This design was run with a modified .lib file in place of the original IHP SG13G2 PDK's. Gate delays, capacitances and power were changed (see the excerpt below), so these are not the results of the original IHP SG13G2. The PDK's .lef, .gds and wire RC files are unchanged.

[src/rtl/alu_sequencer.sv]
// -----------------------------------------------------------------------------
// alu_sequencer
// Sequences one ALU operation per start request. The sequencer latches the
// opcode and operands, presents them to an external combinational ALU, and
// waits a programmable number of cycles for multiply/divide. It then captures
// the 64-bit result and pulses the matching write strobe together with done.
//
// Build option:
//   ALU_SEQ_HILO_EN  defined   -> mul/div write back low word (lo_we), then
//                                 high word (hi_we, done).
//                    undefined -> mul/div write back the low word only
//                                 (rc_we, done), and hi_we is constant 0.
//
// Parameter:
//   MULDIV_WAIT  wait cycles granted to mul/div before capture (1..15)
//
// Ports:
//   clk                 rising-edge clock
//   clear               synchronous active-high reset
//   start               operation request, honoured only in IDLE
//   op[4:0]             opcode (ALU encoding)
//   a, b[31:0]          operand A (to Y) and operand B
//   alu_opcode[4:0]     opcode to ALU (nop outside EXEC/WAIT/CAPTURE)
//   alu_RY, alu_RB      latched operands to ALU
//   alu_RC[63:0]        ALU result
//   result_lo/hi[31:0]  captured result words
//   rc_we/lo_we/hi_we   write strobes
//   done/busy/halted/illegal  status
// -----------------------------------------------------------------------------
module alu_sequencer #(
  parameter int unsigned MULDIV_WAIT = 2
) (
  input  logic        clk,
  input  logic        clear,
  input  logic        start,
  input  logic [4:0]  op,
  input  logic [31:0] a,
  input  logic [31:0] b,
  output logic [4:0]  alu_opcode,
  output logic [31:0] alu_RY,
  output logic [31:0] alu_RB,
  input  logic [63:0] alu_RC,
  output logic [31:0] result_lo,
  output logic [31:0] result_hi,
  output logic        rc_we,
  output logic        lo_we,
  output logic        hi_we,
  output logic        done,
  output logic        busy,
  output logic        halted,
  output logic        illegal
);

  localparam logic [4:0] OP_MUL     = 5'b01110;
  localparam logic [4:0] OP_DIV     = 5'b01111;
  localparam logic [4:0] OP_NOP     = 5'b11001;
  localparam logic [4:0] OP_HALT    = 5'b11010;
  localparam logic [4:0] OP_ILL_MIN = 5'b11011;

  // Counter is preloaded with WAIT-1 so the WAIT state lasts exactly WAIT cycles
  localparam logic [3:0] WAIT_LOAD  = 4'(MULDIV_WAIT - 1);

  typedef enum logic [2:0] {
    S_IDLE     = 3'd0,
    S_LOAD_Y   = 3'd1,
    S_EXEC     = 3'd2,
    S_WAIT     = 3'd3,
    S_CAPTURE  = 3'd4,
    S_WRITE_LO = 3'd5,
    S_WRITE_HI = 3'd6,
    S_HALTED   = 3'd7
  } state_t;

  function automatic logic f_is_muldiv(input logic [4:0] o);
    return (o == OP_MUL) || (o == OP_DIV);
  endfunction

  // nop and the reserved opcodes both finish in LOAD_Y without touching the ALU
  function automatic logic f_is_nopish(input logic [4:0] o);
    return (o == OP_NOP) || (o >= OP_ILL_MIN);
  endfunction

  function automatic logic f_is_illegal(input logic [4:0] o);
    return (o >= OP_ILL_MIN);
  endfunction

  state_t      r_state;
  state_t      w_state_nxt;
  logic [4:0]  r_op;
  logic [4:0]  w_op_nxt;
  logic [31:0] r_y;
  logic [31:0] r_b;
  logic [63:0] r_z;
  logic [3:0]  r_cnt;

  logic [4:0]  r_alu_opcode, w_alu_opcode;
  logic        r_rc_we, w_rc_we;
  logic        r_lo_we, w_lo_we;
  logic        r_hi_we, w_hi_we;
  logic        r_done, w_done;
  logic        r_busy, w_busy;
  logic        r_halted, w_halted;
  logic        r_illegal, w_illegal;

  // State register
  always_ff @(posedge clk) begin
    if (clear) begin
      r_state <= S_IDLE;
    end else begin
      r_state <= w_state_nxt;
    end
  end

  // Next-state logic
  always_comb begin
    w_state_nxt = r_state;
    if (clear) begin
      w_state_nxt = S_IDLE;
    end else begin
      case (r_state)
        S_IDLE: begin
          if (start) w_state_nxt = S_LOAD_Y;
          else       w_state_nxt = S_IDLE;
        end
        S_LOAD_Y: begin
          if (r_op == OP_HALT)        w_state_nxt = S_HALTED;
          else if (f_is_nopish(r_op)) w_state_nxt = S_IDLE;
          else                        w_state_nxt = S_EXEC;
        end
        S_EXEC: begin
          if (f_is_muldiv(r_op)) w_state_nxt = S_WAIT;
          else                   w_state_nxt = S_CAPTURE;
        end
        S_WAIT: begin
          if (r_cnt == 4'd0) w_state_nxt = S_CAPTURE;
          else               w_state_nxt = S_WAIT;
        end
        S_CAPTURE:  w_state_nxt = S_WRITE_LO;
        S_WRITE_LO: begin
`ifdef ALU_SEQ_HILO_EN
          if (f_is_muldiv(r_op)) w_state_nxt = S_WRITE_HI;
          else                   w_state_nxt = S_IDLE;
`else
          w_state_nxt = S_IDLE;
`endif
        end
        S_WRITE_HI: w_state_nxt = S_IDLE;
        S_HALTED:   w_state_nxt = S_HALTED;
        default:    w_state_nxt = S_IDLE;
      endcase
    end
  end

  // Opcode that will be held after this edge; output decode looks one cycle ahead
  always_comb begin
    if (!clear && (r_state == S_IDLE) && start) begin
      w_op_nxt = op;
    end else begin
      w_op_nxt = r_op;
    end
  end

  // Operand latch, wait counter and result capture
  always_ff @(posedge clk) begin
    if (clear) begin
      r_op  <= OP_NOP;
      r_y   <= 32'd0;
      r_b   <= 32'd0;
      r_z   <= 64'd0;
      r_cnt <= 4'd0;
    end else begin
      if ((r_state == S_IDLE) && start) begin
        r_op <= op;
        r_y  <= a;
        r_b  <= b;
      end
      if ((r_state == S_EXEC) && f_is_muldiv(r_op)) begin
        r_cnt <= WAIT_LOAD;
      end else if ((r_state == S_WAIT) && (r_cnt != 4'd0)) begin
        r_cnt <= r_cnt - 4'd1;
      end
      if (r_state == S_CAPTURE) begin
        r_z <= alu_RC;
      end
    end
  end

  // Output decode of the upcoming state; registered below so outputs are flops
  always_comb begin
    w_alu_opcode = OP_NOP;
    w_rc_we      = 1'b0;
    w_lo_we      = 1'b0;
    w_hi_we      = 1'b0;
    w_done       = 1'b0;
    w_busy       = 1'b0;
    w_halted     = 1'b0;
    w_illegal    = 1'b0;
    case (w_state_nxt)
      S_IDLE: begin
        w_busy = 1'b0;
      end
      S_LOAD_Y: begin
        w_busy = 1'b1;
        if (f_is_nopish(w_op_nxt)) begin
          w_done    = 1'b1;
          w_illegal = f_is_illegal(w_op_nxt);
        end else begin
          w_done    = 1'b0;
        end
      end
      S_EXEC, S_WAIT, S_CAPTURE: begin
        w_busy       = 1'b1;
        w_alu_opcode = w_op_nxt;
      end
      S_WRITE_LO: begin
        w_busy = 1'b1;
`ifdef ALU_SEQ_HILO_EN
        if (f_is_muldiv(w_op_nxt)) begin
          w_lo_we = 1'b1;
        end else begin
          w_rc_we = 1'b1;
          w_done  = 1'b1;
        end
`else
        w_rc_we = 1'b1;
        w_done  = 1'b1;
`endif
      end
      S_WRITE_HI: begin
`ifdef ALU_SEQ_HILO_EN
        w_busy  = 1'b1;
        w_hi_we = 1'b1;
        w_done  = 1'b1;
`else
        w_busy  = 1'b0;
`endif
      end
      S_HALTED: begin
        w_halted = 1'b1;
      end
      default: begin
        w_busy = 1'b0;
      end
    endcase
  end

  // Output registers
  always_ff @(posedge clk) begin
    if (clear) begin
      r_alu_opcode <= OP_NOP;
      r_rc_we      <= 1'b0;
      r_lo_we      <= 1'b0;
      r_hi_we      <= 1'b0;
      r_done       <= 1'b0;
      r_busy       <= 1'b0;
      r_halted     <= 1'b0;
      r_illegal    <= 1'b0;
    end else begin
      r_alu_opcode <= w_alu_opcode;
      r_rc_we      <= w_rc_we;
      r_lo_we      <= w_lo_we;
      r_hi_we      <= w_hi_we;
      r_done       <= w_done;
      r_busy       <= w_busy;
      r_halted     <= w_halted;
      r_illegal    <= w_illegal;
    end
  end

  assign alu_opcode = r_alu_opcode;
  assign alu_RY     = r_y;
  assign alu_RB     = r_b;
  assign result_lo  = r_z[31:0];
  assign result_hi  = r_z[63:32];
  assign rc_we      = r_rc_we;
  assign lo_we      = r_lo_we;
  assign hi_we      = r_hi_we;
  assign done       = r_done;
  assign busy       = r_busy;
  assign halted     = r_halted;
  assign illegal    = r_illegal;

endmodule

[config.mk]
export PLATFORM = ihp-sg13g2
export DESIGN_NAME = alu_sequencer
export DESIGN_NICKNAME = d
export VERILOG_FILES = /design/src/rtl/alu_sequencer.sv
export SDC_FILE = /design/constraint.sdc
export NUM_CORES = 1
export LEC_CHECK = 0
export ABC_AREA = 1
export BUFFER_PORTS_ARGS = -buffer_cell sg13g2_buf_2
export CORE_MARGIN = 22
export CORE_UTILIZATION = 35
export DETAILED_ROUTE_END_ITERATION = 16
export LIB_FILES = /design/modified/sg13g2_stdcell_typ_1p20V_25C.lib
export PLACE_DENSITY = 0.7
export SLEW_MARGIN = 20
export SYNTH_ARGS = -nofsm -noshare
export SYNTH_HDL_FRONTEND = slang
export SYNTH_SLANG_ARGS = --single-unit
[constraint.sdc]
create_clock -name clk -period 2.7 [get_ports clk]
set_input_delay 0.405 -clock clk [delete_from_list [all_inputs] [get_ports clk]]
set_output_delay 0.405 -clock clk [all_outputs]
set_load 0.01 [all_outputs]
[ihp-sg13g2_excerpts/config.mk]
# Some lines of ihp-sg13g2/config.mk
# The design's config.mk overrides what is set with ?=.
export DONT_USE_CELLS += \
sg13g2_lgcp_1 \
sg13g2_sighold \
sg13g2_slgcp_1 \
sg13g2_dfrbp_2
export IO_PLACER_V ?= Metal2
export IO_PLACER_H ?= Metal3
export CORE_MARGIN ?= 17.5
export PLACE_DENSITY ?= 0.65
export MIN_ROUTING_LAYER    ?= Metal2
export MAX_ROUTING_LAYER    ?= Metal5
[ihp-sg13g2_excerpts/tech.lef]
# Some lines of ihp-sg13g2/lef/sg13g2_tech.lef
LAYER Metal2
  TYPE ROUTING ;
  DIRECTION VERTICAL ;
  PITCH 0.48 ;
  WIDTH 0.20 ;
END Metal2
LAYER Metal3
  TYPE ROUTING ;
  DIRECTION HORIZONTAL ;
  PITCH 0.42 ;
  WIDTH 0.20 ;
END Metal3
LAYER Metal4
  TYPE ROUTING ;
  DIRECTION VERTICAL ;
  PITCH 0.48 ;
  WIDTH 0.20 ;
END Metal4
LAYER Metal5
  TYPE ROUTING ;
  DIRECTION HORIZONTAL ;
  PITCH 0.42 ;
  WIDTH 0.20 ;
END Metal5
# Some lines of ihp-sg13g2/lef/sg13g2_stdcell.lef
SITE CoreSite
  CLASS CORE ;
  SIZE 0.48 BY 3.78 ;
END CoreSite
[ihp-sg13g2_excerpts/setRC.tcl]
# Some lines of ihp-sg13g2/setRC.tcl
# kohm/um and pF/um, for estimates until the routed wires are extracted.
set_layer_rc -layer Metal2 -resistance 2.53519E-03 -capacitance 1.69121E-04
set_layer_rc -layer Metal3 -resistance 1.54329E-03 -capacitance 1.82832E-04
set_layer_rc -layer Metal4 -resistance 6.31424E-04 -capacitance 1.66454E-04
set_layer_rc -layer Metal5 -resistance 6.84051E-04 -capacitance 8.57431E-05
set_wire_rc -signal -resistance 2.07259E-03 -capacitance 1.73072E-04
set_wire_rc -clock -resistance 2.48603E-03 -capacitance 1.44812E-04
[ihp-sg13g2_excerpts/modified/cells.lib]
/* modified .lib (not the original values) */
/* Excerpt of the modified library that the flow read. It holds, for a selection of cell families,
   the type with the most instances after synthesis of run 1. It also covers part of the worst setup
   path after synthesis of run 1. Delay tables are given for some arcs of that path, cut to the rows
   and columns near its slews and loads. The other tables are samples, cut to their first index
   points. Everything else is left out. */
/* /design/modified/sg13g2_stdcell_typ_1p20V_25C.lib (modified) */
library (sg13g2_stdcell_typ_1p20V_25C) {
  delay_model : table_lookup;
  capacitive_load_unit (1,pf);
  leakage_power_unit : "1pW";
  time_unit : "1ns";
  voltage_unit : "1V";
  input_threshold_pct_fall : 50;
  input_threshold_pct_rise : 50;
  nom_voltage : 1.2;
  output_threshold_pct_fall : 50;
  output_threshold_pct_rise : 50;
  slew_lower_threshold_pct_fall : 20;
  slew_lower_threshold_pct_rise : 20;
  slew_upper_threshold_pct_fall : 80;
  slew_upper_threshold_pct_rise : 80;
  power_lut_template (POWER_7x7ds1) {
    variable_1 : input_transition_time;
    variable_2 : total_output_net_capacitance;
  }
  lu_table_template (TIMING_DELAY_7x7ds1) {
    variable_1 : input_net_transition;
    variable_2 : total_output_net_capacitance;
  }
  power_lut_template (passive_POWER_7x1ds1) {
    variable_1 : input_transition_time;
  }
  cell (sg13g2_buf_1) {
    area : 7.2576;
    cell_leakage_power : 93.7694;
    pin (X) {
      direction : "output";
      function : "A";
    }
    pin (A) {
      direction : "input";
      capacitance : 0.00251236;
    }
  }
  cell (sg13g2_buf_4) {
    area : 14.5152;
    pin (X) {
      direction : "output";
      function : "A";
      timing () {
        related_pin : "A";
        timing_sense : positive_unate;
        timing_type : combinational;
        cell_fall (TIMING_DELAY_7x7ds1) {
          index_1 ("0.0186, 0.0966");
          index_2 ("0.001, 0.0936");
          values ( \
            "0.0793046, 0.16084", \
            "0.126803, 0.20962" \
          );
        }
      }
    }
    pin (A) {
      direction : "input";
      capacitance : 0.00410939;
    }
  }
  cell (sg13g2_dfrbpq_1) {
    area : 48.9888;
    cell_leakage_power : 474.78;
    pin (Q) {
      direction : "output";
      function : "IQ";
      timing () {
        related_pin : "CLK";
        timing_sense : non_unate;
        timing_type : rising_edge;
        cell_rise (TIMING_DELAY_7x7ds1) {
          index_1 ("0.0186, 0.0966, 0.174");
          index_2 ("0.001, 0.0234");
          values ( \
            "0.176633, 0.250358", \
            "0.219088, 0.293463", \
            "0.248094, 0.322332" \
          );
        }
      }
    }
    pin (CLK) {
      direction : "input";
      capacitance : 0.00324053;
      internal_power () {
        rise_power (passive_POWER_7x1ds1) {
          index_1 ("0.0186, 0.0966");
          values ( \
            "0.0186691, 0.0180162" \
          );
        }
      }
    }
    pin (D) {
      direction : "input";
      capacitance : 0.00166096;
    }
    pin (RESET_B) {
      direction : "input";
      capacitance : 0.00595139;
    }
    ff (IQ,IQN) {
      clear : "RESET_B'";
      clocked_on : "CLK";
      next_state : "D";
    }
  }
  cell (sg13g2_inv_1) {
    area : 5.4432;
    cell_leakage_power : 64.8933;
    pin (Y) {
      direction : "output";
      function : "!(A)";
      timing () {
        related_pin : "A";
        timing_sense : negative_unate;
        timing_type : combinational;
        cell_rise (TIMING_DELAY_7x7ds1) {
          index_1 ("0.0186, 0.0966");
          index_2 ("0.001, 0.0234");
          values ( \
            "0.0372221, 0.153663", \
            "0.0720985, 0.230556" \
          );
        }
      }
      internal_power () {
        related_pin : "A";
        rise_power (POWER_7x7ds1) {
          index_1 ("0.0186, 0.0966, 0.174");
          index_2 ("0.001, 0.0234, 0.039");
          values ( \
            "0.00179168, 0.00230399, 0.00229694", \
            "0.00179115, 0.0020188, 0.00210926", \
            "0.00200765, 0.00195308, 0.00200772" \
          );
        }
      }
    }
    pin (A) {
      direction : "input";
      capacitance : 0.00295347;
    }
  }
  cell (sg13g2_inv_8) {
    area : 18.144;
    pin (Y) {
      direction : "output";
      function : "!(A)";
      timing () {
        related_pin : "A";
        timing_sense : negative_unate;
        timing_type : combinational;
        cell_rise (TIMING_DELAY_7x7ds1) {
          index_1 ("0.0186, 0.0966");
          index_2 ("0.001, 0.1872");
          values ( \
            "0.0295604, 0.153176", \
            "0.0543898, 0.229897" \
          );
        }
      }
    }
    pin (A) {
      direction : "input";
      capacitance : 0.0231242;
    }
  }
  cell (sg13g2_nand2_1) {
    area : 7.2576;
    pin (Y) {
      direction : "output";
      function : "!(A*B)";
      timing () {
        related_pin : "A";
        timing_sense : negative_unate;
        timing_type : combinational;
        cell_rise (TIMING_DELAY_7x7ds1) {
          index_1 ("0.0186, 0.0966");
          index_2 ("0.001, 0.0234, 0.039");
          values ( \
            "0.0245354, 0.0938091, 0.140504", \
            "0.047202, 0.139874, 0.188234" \
          );
        }
      }
    }
    pin (A) {
      direction : "input";
      capacitance : 0.0024819;
    }
    pin (B) {
      direction : "input";
      capacitance : 0.00256118;
    }
  }
  cell (sg13g2_nand2b_1) {
    area : 9.072;
    cell_leakage_power : 115.756;
    pin (Y) {
      direction : "output";
      function : "!(!A_N*B)";
      timing () {
        related_pin : "B";
        timing_sense : negative_unate;
        timing_type : combinational;
        cell_fall (TIMING_DELAY_7x7ds1) {
          index_1 ("0.0186, 0.0966, 0.174");
          index_2 ("0.001, 0.0234");
          values ( \
            "0.0408838, 0.143106", \
            "0.0660626, 0.181403", \
            "0.08146, 0.214737" \
          );
        }
      }
      internal_power () {
        related_pin : "B";
        rise_power (POWER_7x7ds1) {
          index_1 ("0.0186, 0.0966");
          index_2 ("0.001, 0.0234, 0.039");
          values ( \
            "0.00344267, 0.00370068, 0.00365653", \
            "0.00319888, 0.00347841, 0.00351912" \
          );
        }
      }
    }
    pin (A_N) {
      direction : "input";
      capacitance : 0.00192827;
    }
    pin (B) {
      direction : "input";
      capacitance : 0.00260182;
    }
  }
  cell (sg13g2_nand3_1) {
    area : 9.072;
    pin (Y) {
      direction : "output";
      function : "!(A*B*C)";
      timing () {
        related_pin : "C";
        timing_sense : negative_unate;
        timing_type : combinational;
        cell_fall (TIMING_DELAY_7x7ds1) {
          index_1 ("0.0186, 0.0966");
          index_2 ("0.001, 0.0234, 0.039");
          values ( \
            "0.0617232, 0.207914, 0.308278", \
            "0.0895243, 0.241664, 0.342566" \
          );
        }
      }
    }
    pin (A) {
      direction : "input";
      capacitance : 0.0024766;
    }
    pin (B) {
      direction : "input";
      capacitance : 0.00258816;
    }
    pin (C) {
      direction : "input";
      capacitance : 0.00256209;
    }
  }
  cell (sg13g2_nor2_2) {
    area : 10.8864;
    cell_leakage_power : 134.347;
    pin (Y) {
      direction : "output";
      function : "!(A+B)";
      timing () {
        related_pin : "A";
        timing_sense : negative_unate;
        timing_type : combinational;
        cell_rise (TIMING_DELAY_7x7ds1) {
          index_1 ("0.0186, 0.0966, 0.174");
          index_2 ("0.001, 0.0234, 0.039");
          values ( \
            "0.0713042, 0.192227, 0.274324", \
            "0.113538, 0.247785, 0.331322", \
            "0.135009, 0.290921, 0.379331" \
          );
        }
      }
    }
    pin (A) {
      direction : "input";
      capacitance : 0.00684792;
    }
    pin (B) {
      direction : "input";
      capacitance : 0.0066131;
    }
  }
  cell (sg13g2_o21ai_1) {
    area : 9.072;
    cell_leakage_power : 200.091;
    pin (Y) {
      direction : "output";
      function : "!((A1+A2)*B1)";
      timing () {
        related_pin : "A1";
        timing_sense : negative_unate;
        timing_type : combinational;
        cell_rise (TIMING_DELAY_7x7ds1) {
          index_1 ("0.0186, 0.0966, 0.174");
          index_2 ("0.001, 0.0234");
          values ( \
            "0.104273, 0.348858", \
            "0.148743, 0.39941", \
            "0.177659, 0.442673" \
          );
        }
      }
    }
    pin (A1) {
      direction : "input";
      capacitance : 0.0034727;
    }
    pin (A2) {
      direction : "input";
      capacitance : 0.00344082;
    }
    pin (B1) {
      direction : "input";
      capacitance : 0.00330592;
    }
  }
  cell (sg13g2_tiehi) {
    area : 7.2576;
    cell_leakage_power : 69.6793;
    pin (L_HI) {
      direction : "output";
      function : "1";
    }
  }
}
(results with the modified .lib)
Yosys cells after proc, flatten, opt, wreduce, memory -nomap -nowiden

Cells that the tools add are included.

Output and inout port bits: 140
Logic and storage cells: 71
Input bits: 136
Register bits after elaboration: 150

Mux-type cells: 15
Add/sub/neg operators: 1
Bitwise gates (word level): 3
$lt $le $gt $ge: 2
Reductions and logical operators: 19
Eq/ne operators: 18

Operators by type and width:

| operator                                         | count |
|---|---|
| == test 3 bit, second input constant             | 7 |
| one-hot mux 3 bit (7 select lines)               | 1 |
| == test 5 bit, second input constant             | 3 |
| == test 3 x 2 -> 1 bit, second input constant    | 4 |
| two-way mux 3 bit                                | 4 |
| == test 5 x 4 -> 1 bit, second input constant    | 2 |
| >= comparator 5 bit, second input constant       | 2 |
| two-way mux 1 bit                                | 7 |
| == test 3 x 1 -> 1 bit, second input constant    | 2 |
| OR reduction 2 bit                               | 3 |
| OR reduction 3 bit                               | 2 |
| logical AND 1 bit                                | 5 |
| two-way mux 5 bit                                | 1 |
| OR reduction 5 bit                               | 1 |
| zero test 4 bit                                  | 1 |
| nonzero test 4 bit                               | 1 |
| subtractor 4 x 1 -> 4 bit, second input constant | 1 |
| zero test 3 bit                                  | 1 |
| logical OR 1 bit                                 | 3 |
| NOT 1 bit                                        | 3 |
| two-way mux 2 bit                                | 1 |
| one-hot mux 1 bit (2 select lines)               | 1 |
| nonzero test 2 bit                               | 1 |
| zero test 1 bit                                  | 1 |

Logic depth before layout (Yosys ltp)

Gate-level depths: netlist of run 1.

Depth in word-level cells: 10
Mapped depth: 14

Worst setup path after synthesis of run 1

No wires, ideal clock.

Path kind: input -> register
Start: input clear
End: register r_done (netlist: done)
Slack: 1,399 ps
Cell stages on the path: 11
Setup time: 136 ps
Path buffers: 1
Arrival time: 1,165 ps
Path through: inv_2 > nand3_1 > buf_4 > inv_8 > nand2_2 > nand2_1 > nand2b_1 > nand2b_2 > nand2b_1 > nand2b_1 > inv_1

Longest elaborated chain between the ends: 8

Ends and longest elaborated chain:

| element                                              | RTL line | source |
|---|---|---|
| from (decl)                                          | 34       | `input logic clear,` |
| zero test 1 bit                                      | 156      | `if (!clear && (r_state == S_IDLE) && start) begin` |
| logical AND 1 bit (2 in a row)                       | 156      |  |
| two-way mux 5 bit                                    | 156      |  |
| >= comparator 5 bit or == test 5 bit (tied branches) | 80       | `return (o == OP_NOP) \|\| (o >= OP_ILL_MIN);` |
| logical OR 1 bit                                     | 80       |  |
| two-way mux 1 bit                                    | 204      | `if (f_is_nopish(w_op_nxt)) begin` |
| one-hot mux 1 bit (2 select lines)                   | 198      | `case (w_state_nxt)` |
| to (signal assigned)                                 | 263      | `r_done <= w_done;` |
| to (decl)                                            | 100      | `logic r_done, w_done;` |

Parallel ways exist; a longest one is shown, timed or not.
A chain may end at the register's enable or synchronous reset.

Worst setup path in the final report of run 1

Start: register r_state[0]
End: register r_z[23]

Longest elaborated chain between the ends: 1

Ends and longest elaborated chain:

| element                | RTL line | source |
|---|---|---|
| from (decl)            | 87       | `state_t r_state;` |
| from (signal assigned) | 110      | `r_state <= w_state_nxt;` |
| == test 3 bit          | 182      | `if (r_state == S_CAPTURE) begin` |
| to (signal assigned)   | 183      | `r_z <= alu_RC;` |
| to (decl)              | 93       | `logic [63:0] r_z;` |

No other way between the ends.

Use of the excerpt's cells after synthesis of run 1

Instances and area:

| library cell    | count | area (µm²) |
|---|---|---|
| nand2b_1        | 263   | 2,385.9 |
| inv_1           | 155   | 843.7 |
| dfrbpq_1        | 150   | 7,348.3 |
| nand3_1         | 150   | 1,360.8 |
| nand2_1         | 31    | 225.0 |
| buf_1           | 27    | 196.0 |
| buf_4           | 4     | 58.1 |
| nor2_2          | 4     | 43.5 |
| o21ai_1         | 4     | 36.3 |
| inv_8           | 1     | 18.1 |
| tiehi           | 1     | 7.3 |
| other types (9) | 53    | 526.2 |
| all cells       | 843   | 13,049.2 |

Cell delays on the worst setup path before layout of run 1

No wires, ideal clock.

Path kind: input -> register
Arrival at the input port: 0.4050 ns

Arcs:

| library cell | arc    | edge in and out | slew at the input (ns) | fanout | output load (pF) | arc delay (ns) | output arrival (ns) |
|---|---|---|---|---|---|---|---|
| inv_2        | A->Y   | fall->rise      | 0.0000                 | 6      | 0.0186           | 0.0674         | 0.4724 |
| nand3_1      | C->Y   | rise->fall      | 0.0751                 | 1      | 0.0039           | 0.1016         | 0.5740 |
| buf_4        | A->X   | fall->fall      | 0.0710                 | 5      | 0.0325           | 0.1392         | 0.7132 |
| inv_8        | A->Y   | fall->rise      | 0.0517                 | 7      | 0.0293           | 0.0623         | 0.7755 |
| nand2_2      | A->Y   | rise->fall      | 0.0511                 | 2      | 0.0049           | 0.0494         | 0.8249 |
| nand2_1      | A->Y   | fall->rise      | 0.0360                 | 2      | 0.0046           | 0.0417         | 0.8666 |
| nand2b_1     | B->Y   | rise->fall      | 0.0391                 | 1      | 0.0019           | 0.0516         | 0.9182 |
| nand2b_2     | A_N->Y | fall->fall      | 0.0308                 | 2      | 0.0044           | 0.1057         | 1.0239 |
| nand2b_1     | B->Y   | fall->rise      | 0.0330                 | 1      | 0.0027           | 0.0390         | 1.0629 |
| nand2b_1     | B->Y   | rise->fall      | 0.0307                 | 1      | 0.0029           | 0.0536         | 1.1166 |
| inv_1        | A->Y   | fall->rise      | 0.0365                 | 1      | 0.0016           | 0.0489         | 1.1654 |

Arrival time: 1.1654 ns
Required time: 2.5640 ns
Slack: 1.3986 ns

(results with the modified .lib)
==> summary.md, run 1 <==
| Metric | Value |
|---|---|
| Status | finished with violations |
| Failing checks | fanout limit |
| CP cell instances | inv_2, nand3_1, buf_1, buf_1, buf_1, buf_1, nand2b_1, nand3_1, inv_1 |
| Share of layout cells above drive strength 1 | a little over a quarter |
| Achievable clock frequency | ~530 MHz |
| Tot Pwr | approximately 9000 uW |
| Critical Path AT | roughly 2.3 ns |
| Initial antenna violation count | 0 |
| Setup TNS Final | 0 ns |
| Synth unique cells | 20 |
| Worst endpoint required time | 3.06 ns |
| Clock skew | 0.006448 ns |
| Rows | 50 |
| Hold path start | op[2] |
| Post-cts resize count | 0 |
| CTS tree | built |
| #FFs+latches synth | 150 |
| DPL Wire Length | roughly 26,000 um |
| Grt ovf | 0 |
| Most used cell, CP | buf_1 |
| Worst slew pin tran | roughly 0.38 ns |
| Wl on Metal2 | ~16,000 um |
| Antenna Nets Post-Route | 0 |
| Synthesized area per cell | approximately 15 sq um |
| Period minus WS final | around 1.9 ns |
| Synth Instances | 843 |
| IO Pins | 276 |
| Final WL | between 30,000 and 40,000 um |
| Nets | about 1,500 |
| Register area share after synthesis | approximately 56% |
| IO buf count | 273 |
| Sink Count | 150 |
| Pins Over Slew Limit | 0 |
| Post-CTS Setup Bufs | 0 |
| Die H | between 200 and 250 um |
| Top post-synthesis cells by area | dfrbpq_1 56%, nand2b_1 18%, nand3_1 10% |
| Crit Path Class | reg2reg |
| RR Startpoint | r_state[0] |
| CTS Buffer Depth | 3 |
| Gpl congestion | around 0.61 |
| Crit share post-route | 70.42% |
| DR top layer | Metal4 |
| Rel. slew slack | between 80% and 90% |
| CP peak stage delay | ~0.28 ns |
| CP Buf/Inv Count | 6 |
| Clock latency at the later pin of the worst-skew pair | roughly 0.51 ns |
| Clock transition at path regs | 0.03 ns |
| Initial Utilization | 35.78% |
| Number of max-cap violations | 0 |
| Hold Buf Count CTS | 0 |
| Hold Path Stages | 3 |
| Routed vias/inst | between 4 and 5 |
| FF-to-FF setup slack | about 0.8 ns |
| Worst hold margin | 0.1148 ns |
| Total core area | ~36,000 sq um |
| Tot GR Track Use | 7.433% |
| YS warnings | 1 |
| Die area | 56,210 sq um |
| Worst flop-to-flop path endpoint | r_z[23] |
| Root Buffer | buf_8 |
| Final number of setup-violating endpoints | 0 |
| PwrDens | roughly 500 nW/um^2 |
| ANT cells | 0 |
| Fin util | between 50% and 60% |
| RSZ-0062 raised after global routing | no |
| Worst Path Max Fanout | 8 |
| Critical-path top delay cell | buf_1 |
| Largest net degree at the start of global routing | 17 |
| LEAKAGE | between 1 and 1.5 uW |
| Cell area after synthesis | 13,050 sq um |
| Share of the synthesized area in the top cell type | a little under three fifths |
| Avg WL per Cell | around 24 um |
| Largest delay share family, worst path | buffers and inverters |
| Initial DRT Pass Iterations | 4 |
| Routed length on Metal4 | 287 um |
| DRC Markers | 0 |
| Well tap count | 0 |
| H-Tree Level Count | 5 |
| Pins over their fanout limit | 1 |
| Die W | between 200 and 250 um |
| Vias after detailed routing | between 6,000 and 7,000 |
| Crit start category | register |
| Hold Path Class | in2reg |
| Reg2Reg Depth | 9 |
| CTS Buf Count | 49 |
| Max VDD drop | just over 9000 uV |
| Initial DRC count | between 200 and 250 |
| Vias in the first global route | slightly below 7,000 |
| Global-route wire length before repair | between 40,000 and 50,000 um |
| Area grow syn2layout | 40.35% |
| Post-synth top area cell | dfrbpq_1 |
| Hold Vio Cnt, Final | 0 |
| Hold endpoint | r_op[2] |
| CP endpoint kind | register |
| Metal3 Wirelength | ~16,000 um |
-- worst reg2reg max path: stages (launching register included) --
cell	delay, ns
dfrbpq_1	0.27
inv_2	0.10
nand3_1	0.11
buf_1	0.25
buf_1	0.28
buf_1	0.25
buf_1	0.25
nand2b_1	0.09
nand3_1	0.06
inv_1	0.08
-- registers in the layout, summed over array words and instances (netlist names) --
| register | flops |
|---|---|
| halted | 1 |
| r_cnt | 4 |
| r_op | 5 |
| illegal | 1 |
| rc_we | 1 |
| r_state | 3 |
| alu_RY | 32 |
| busy | 1 |
| done | 1 |
| alu_opcode | 5 |
| r_z | 64 |
| alu_RB | 32 |
-- worst max path at each step --
stage / from / cells past startpoint / to
after floorplan: clear / 11 / done
after global placement: start / 10 / alu_RY[17]
after detailed placement: start / 10 / alu_RY[20]
after CTS: r_state[0] / 9 / r_z[8]
after global routing: r_state[0] / 9 / r_z[1]
final: r_state[0] / 9 / r_z[23]
-- stage by stage --
step / worst slack, ns / cell area (sq um) / cells
floorplan: 1.399 / 14140 / 993
global placement: 0.7491 / 16760 / 1293
detailed placement: 0.7266 / 16760 / 1293
CTS: 0.7541 / 18310 / 1352
global route: 0.6043 / 18310 / 1352
finish: 0.7987 / 18310 / 1352
-- cell type report --
class | count | area, sq um
Tie cell | 152 | 1103
Inverter | 169 | 974.3
Fill cell | 2191 | 18150
Clock inverter | 10 | 54.43
Timing Repair Buffer | 346 | 3008
Sequential cell | 150 | 7348
Multi-Input combinational cell | 476 | 4322
Clock buffer | 49 | 1504
-- cell usage in the layout, fill, tap and decap left out, types with 2 or more instances in the layout --
| cell type | netlist | layout |
|---|---|---|
| nor2_2 | 4 | 4 |
| nand2b_2 | 2 | 2 |
| buf_16 | 0 | 16 |
| tiehi | 1 | 150 |
| inv_4 | 5 | 5 |
| o21ai_1 | 4 | 4 |
| nand2b_1 | 263 | 263 |
| buf_1 | 27 | 72 |
| buf_2 | 15 | 274 |
| nand2_1 | 31 | 31 |
| inv_2 | 8 | 8 |
| nand3_1 | 150 | 150 |
| nand4_1 | 2 | 2 |
| dfrbpq_1 | 150 | 150 |
| tielo | 1 | 2 |
| nand2_2 | 16 | 16 |
| inv_1 | 155 | 165 |
| nand3b_1 | 3 | 3 |
| buf_8 | 0 | 33 |
-- synthesized netlist by cell type --
library cell  count
buf_1            27
buf_2            15
buf_4             4
dfrbpq_1        150
inv_1           155
inv_2             8
inv_4             5
inv_8             1
nand2_1          31
nand2_2          16
nand2b_1        263
nand2b_2          2
nand3_1         150
nand3b_1          3
nand4_1           2
nor2_1            1
nor2_2            4
o21ai_1           4
tiehi             1
tielo             1
-- power by group --
group | switching, uW | internal (uW)
Clock | 845 | 1940
Sequential | 61.0 | 5440
Combinational | 338 | 452
-- per-layer routing --
metal / track usage (%) / vias to the layer above
Metal5: 0 / -
Metal4: 0 / 0
Metal3: 13.46 / 59
Metal2: 16.55 / 2657
Metal1: - / 3508
-- cells by family after synthesis --
family	after synthesis	synth area share, %
compound gates	4	0.2781
buf+inv	215	10.46
simple gates	472	32.84
flops	150	56.31
other cells	2	0.1112
Power figures use the tool's default switching activity.
==> run 2: changes to the inputs <==
- PLACE_DENSITY: 0.7 -> 0.73
- clock period: 2.7 -> 1.6 ns (I/O delays scaled with it)
(results with the modified .lib)
==> summary.md, run 2 (synthesis results as in run 1) <==
| Metric | Value |
|---|---|
| Tot GR Track Use | 8.230% |
| Hold Path Class | in2reg |
| Pins over their fanout limit | 1 |
| Register with the most flip-flops | r_z |
| DPL Wire Length | 26,640 um |
| Vias in the first global route | 7,144 |
| Max VDD drop | ~11,000 uV |
| Initial antenna violation count | 0 |
| Number of max-cap violations | 0 |
| Final worst slack | between 0.09 and 0.1 ns |
| CTS Buf Count | between 40 and 50 |
| Period minus WS final | ~1.5 ns |
| Final WL | between 30,000 and 40,000 um |
| Die W | ~240 um |
| Status | finished with violations |
| Crit start category | register |
| Initial Utilization | a little over a third |
| Filler cells | slightly above 2,000 |
| Vias after detailed routing | 6,752 |
| Area grow syn2layout | 52.71% |
| Final number of setup-violating endpoints | 0 |
| Clock skew | between 0.01 and 0.015 ns |
| Crit share post-route | between 90 and 100% |
| PwrDens | just under 800 nW/um^2 |
| Sink Count | 150 |
| Hold Vio Cnt, Final | 0 |
| Achievable clock frequency | between 600 and 700 MHz |
| DRC Markers | 0 |
| Max FFs per register | 64 |
| Gpl congestion | roughly 0.6 |
| Rel. slew slack | around 90% |
| Avg WL per Cell | 24.47 um |
| Well tap count | 0 |
| Root Buffer | buf_8 |
| Register area | around 7300 sq um |
| Worst Path Max Fanout | 8 |
| Initial DRT Pass Iterations | 4 |
| IO Pins | about 280 |
| Area taken by multi-input logic gates | between 4000 and 5000 sq um |
| IO buf count | 273 |
| Worst endpoint required time | 1.97 ns |
| Die area | 56,210 sq um |
| Clock latency at the later pin of the worst-skew pair | roughly 0.51 ns |
| Clock transition at path regs | 0.04 ns |
| Failing checks | fanout limit |
| Share of layout cells above drive strength 1 | between 20% and 30% |
| LEAKAGE | around 1.3 uW |
| ANT cells | 0 |
| Tot Pwr | between 15,000 and 20,000 uW |
| Rows | 50 |
| Routed vias/inst | roughly 4.7 |
| Global-route wire length before repair | roughly 52,000 um |
| Routed length on Metal4 | roughly 690 um |
| Nets | 1,570 |
| CP endpoint kind | register |
| Most frequent cells in the layout | 288 x buf_2, 263 x nand2b_1, 165 x inv_1 |
| Grt ovf | 0 |
| CTS tree | built |
| Critical Path AT | between 1.5 and 2 ns |
| Crit Path Class | reg2reg |
| H-Tree Level Count | 5 |
| Metal3 Wirelength | 16,410 um |
| CTS Buffer Depth | 3 |
| Die H | about 240 um |
| Initial DRC count | between 200 and 300 |
| Most common cell after layout, fill and taps aside | buf_2 |
| Antenna Nets Post-Route | 0 |
| Pins Over Slew Limit | 0 |
| Total core area | between 30,000 and 40,000 sq um |
| Place WS | around 0.036 ns |
| Worst slew pin tran | ~0.24 ns |
| Largest net degree at the start of global routing | 17 |
| Wl on Metal2 | about 18,000 um |
run 2: timing repair:
action	CTS	global route
setup endpoints to repair	2	68
resized for setup	0	4
endpoints found under the hold margin	81	2
setup buffers	3	1
hold buffers	81	2
cloned	0	0
run 2: critical path: stages (launching register included):
cell and delay [ns]:
dfrbpq_1 0.30, inv_4 0.09, nand3_1 0.08, buf_4 0.15
buf_1 0.23, buf_1 0.27, nand2b_1 0.10, nand3_1 0.07
inv_1 0.08
run 2: path summary, 6_finish.rpt:
check / slack [ns] / depth (start not counted) / endpoint / startpoint
setup / recovery: 0.09 / 8 / r_z[37] / r_state[1]
setup reg to reg: 0.09 / 8 / r_z[37] / r_state[1]
hold / removal: 0.02 / 4 / alu_RB[4] / b[4]
hold reg to reg: 0.35 / 2 / r_cnt[3] / r_cnt[3]
run 2: stage by stage:
stage / area (sq um) / hold slack (ns) / cells / util [%] / TNS (ns)
2_1_floorplan: 14140 / 0.3116 / 993 / - / 0
3_3_place_gp: 16960 / 0.3252 / 1296 / 46.52 / 0
3_5_place_dp: 16960 / 0.3369 / 1296 / 46.52 / 0
4_1_cts: 19870 / 0.0001162 / 1439 / 54.49 / 0
5_1_grt: 19930 / 0.006733 / 1442 / 54.64 / -0.03813
6_report: 19930 / 0.01735 / 1442 / 54.64 / 0
run 2: layout make-up:
type / count / share of cell area, %
flip-flops and latches: 150 / 36.88
clock inverters: 10 / 0.2731
multi-input cells: 476 / 21.71
inverters: 169 / 4.889
tie cells: 152 / 5.536
clock buffers: 49 / 7.548
repair buffers: 436 / 23.17
run 2: report_power, final:
part / total [uW] / switching [uW] / internal [uW]
registers: 9270 / 99.3 / 9170
logic: 1550 / 624 / 925
clock network: 4740 / 1470 / 3270
total: 15600 / 2190 / 13400
run 2: metal layers:
metal | share of wire, % | track usage (%)
Metal3 | 47 | 13.83
Metal4 | 2.0 | 0.1736
Metal2 | 52 | 19.53
Metal5 | 0 | 0
==> run 3: changes to the inputs <==
==> constraint.sdc (replaced) <==
create_clock -name clk -period 1.6 [get_ports clk]
set_input_delay 0.32 -clock clk [delete_from_list [all_inputs] [get_ports clk]]
set_output_delay 0.32 -clock clk [all_outputs]
set_load 0.01 [all_outputs]
(results with the modified .lib)
==> summary.md, run 3 (synthesis results as in run 1) <==
| Metric | Value |
|---|---|
| Hold Path Class | in2reg |
| Die area | approximately 56,000 sq um |
| Sink Count | 150 |
| LEAKAGE | 1.386 uW |
| Worst flop-to-flop path endpoint | alu_RB[21] |
| Total core area | about 36,000 sq um |
| Achievable clock frequency | between 600 and 700 MHz |
| Worst Path Max Fanout | 8 |
| Initial antenna violation count | 0 |
| Final number of setup-violating endpoints | 0 |
| Final WL | around 33,000 um |
| Most used cell, CP | nand2_2 |
| CP cell instances | inv_4, nand2_2, inv_2, nand2_2, buf_8, buf_4, buf_1, nand2b_1, nand3_1, inv_1 |
| CTS Buffer Depth | 3 |
| H-Tree Level Count | 5 |
| Final instance area | about 19,000 sq um |
| Rel. slew slack | 84.27% |
| Largest net degree at the start of global routing | 17 |
| Clock latency at the later pin of the worst-skew pair | between 0.5 and 0.6 ns |
| Crit path to | alu_RB[21] |
| Initial DRT Pass Iterations | 4 |
| Root Buffer | buf_8 |
| CP Buf/Inv Count | 6 |
| Vias in the first global route | about 6,800 |
| Antenna Nets Post-Route | 0 |
| Share of layout cells above drive strength 1 | between 20% and 30% |
| Crit share post-route | roughly nine tenths |
| PwrDens | roughly 820 nW/um^2 |
| DPL Wire Length | about 27,000 um |
| Die H | between 200 and 250 um |
| Worst slew pin tran | a little under 0.4 ns |
| Fin util | 51.17% |
| Register with the most flip-flops | r_z |
| Max FFs per register | 64 |
| Worst endpoint required time | ~2.0 ns |
| Largest delay share family, worst path | buffers and inverters |
| CTS tree | built |
| Die W | between 200 and 250 um |
| Cell Area, Placed | about 17,000 sq um |
| Reg2Reg Depth | 10 |
| Status | finished with violations |
| Failing checks | fanout limit |
| Crit Path Class | reg2reg |
| Crit start category | register |
| ANT cells | 0 |
| IO buf count | approximately 270 |
| Area grow syn2layout | 43.02% |
| Crit path depth | 10 |
| CP endpoint kind | register |
| IO Pins | approximately 280 |
| Grt ovf | 0 |
| Setup crit start | r_state[2] |
| DRC Markers | 0 |
| Hold Vio Cnt, Final | 0 |
| Tot GR Track Use | 7.600% |
| Initial DRC count | ~200 |
| Clock skew | about 0.0046 ns |
| Gpl congestion | between 0.6 and 0.7 |
| Max VDD drop | 9636 uV |
| Clock transition at path regs | ~0.03 ns |
| Pins over their fanout limit | 1 |
| Area taken by multi-input logic gates | roughly 4300 sq um |
| Most common cell after layout, fill and taps aside | buf_2 |
| FF-to-FF setup slack | between 0.1 and 0.15 ns |
| Avg WL per Cell | between 20 and 25 um |
| Well tap count | 0 |
| Nets | 1,495 |
| Most frequent cells in the layout | 290 x buf_2, 263 x nand2b_1, 165 x inv_1 |
| Register area | 7352 sq um |
| Critical-path top delay cell | dfrbpq_1 |
| RR Startpoint | r_state[2] |
| Critical Path AT | between 1.5 and 2 ns |
| Number of max-cap violations | 0 |
| Global-route wire length before repair | ~48,000 um |
| Rows | 50 |
| CTS Buf Count | approximately 50 |
| CP peak stage delay | ~0.25 ns |
| Period minus WS final | roughly 1.5 ns |
| Pins Over Slew Limit | 0 |
| Initial Utilization | a little over a third |
| Filler cells | between 2,000 and 2,500 |
| Routed vias/inst | approximately 4.6 |
| Vias after detailed routing | around 6,200 |
## run 3: cell types whose count changed in the layout (fill, tap and decap cells not counted)
cell,previous run,this run
buf_1,53,57
buf_2,288,290
dfrbpq_2,0,2
buf_8,43,44
dfrbpq_1,150,148
dlygate4sd3_1,83,1
## run 3: metal layers
layer	up-vias	wire, um	track usage (%)
Metal1	3545	-	-
Metal2	2636	16270	17.10
Metal3	61	15900	13.57
Metal4	2	340	0.06313
Metal5	-	7	0
## run 3: worst min path at each step
stage	from	slack [ns]	cells past startpoint	endpoint
after CTS	op[1]	0.006	3	r_op[1]
after detailed placement	r_cnt[3]	0.33	2	r_cnt[3]
final	op[0]	0.04	3	r_op[0]
after floorplan	r_cnt[3]	0.31	2	r_cnt[3]
after global routing	op[4]	0.01	3	r_op[4]
after global placement	r_cnt[3]	0.33	2	r_cnt[3]
## run 3: final cells by class
type | instances | share of cell area (%)
Clock buffer | 49 | 8.060
Timing Repair Buffer | 361 | 17.95
Tie cell | 152 | 5.911
Multi-Input combinational cell | 476 | 23.18
Clock inverter | 10 | 0.2917
Sequential cell | 150 | 39.39
Inverter | 169 | 5.221
## run 3: stage by stage
stage / hold slack, ns / instances / total power, uW / worst slack [ns] / TNS, ns
finish: 0.04433 / 1367 / 15390 / 0.1355 / 0
global route: 0.01115 / 1367 / 15800 / -0.003596 / -0.006363
CTS: 0.006387 / 1366 / 15480 / 0.02369 / 0
detailed placement: 0.3328 / 1305 / 10760 / -0.2412 / -12.92
global placement: 0.3273 / 1304 / 10740 / 0.03218 / 0
floorplan: 0.3116 / 993 / 10170 / 0.3539 / 0
## run 3: timing repair
item / 4_1_cts / 5_1_grt
endpoints found under the setup margin: 4 / 87
hold endpoints to repair: 1 / 0
pin swaps: 1 / 2
setup buffers: 1 / 1
hold buffers: 1 / 0
resized for setup: 1 / 9
## run 3: tightest hold or removal path: stages
cell and delay, ns:
buf_2 0.08, nand2_2 0.04, nand3_1 0.07
## run 3: power by group
part           switching, uW  internal [uW]  total (uW)
logic                    583            828        1410
clock network           1440           3270        4710
registers               98.5           9170        9270
total                   2120          13300       15400
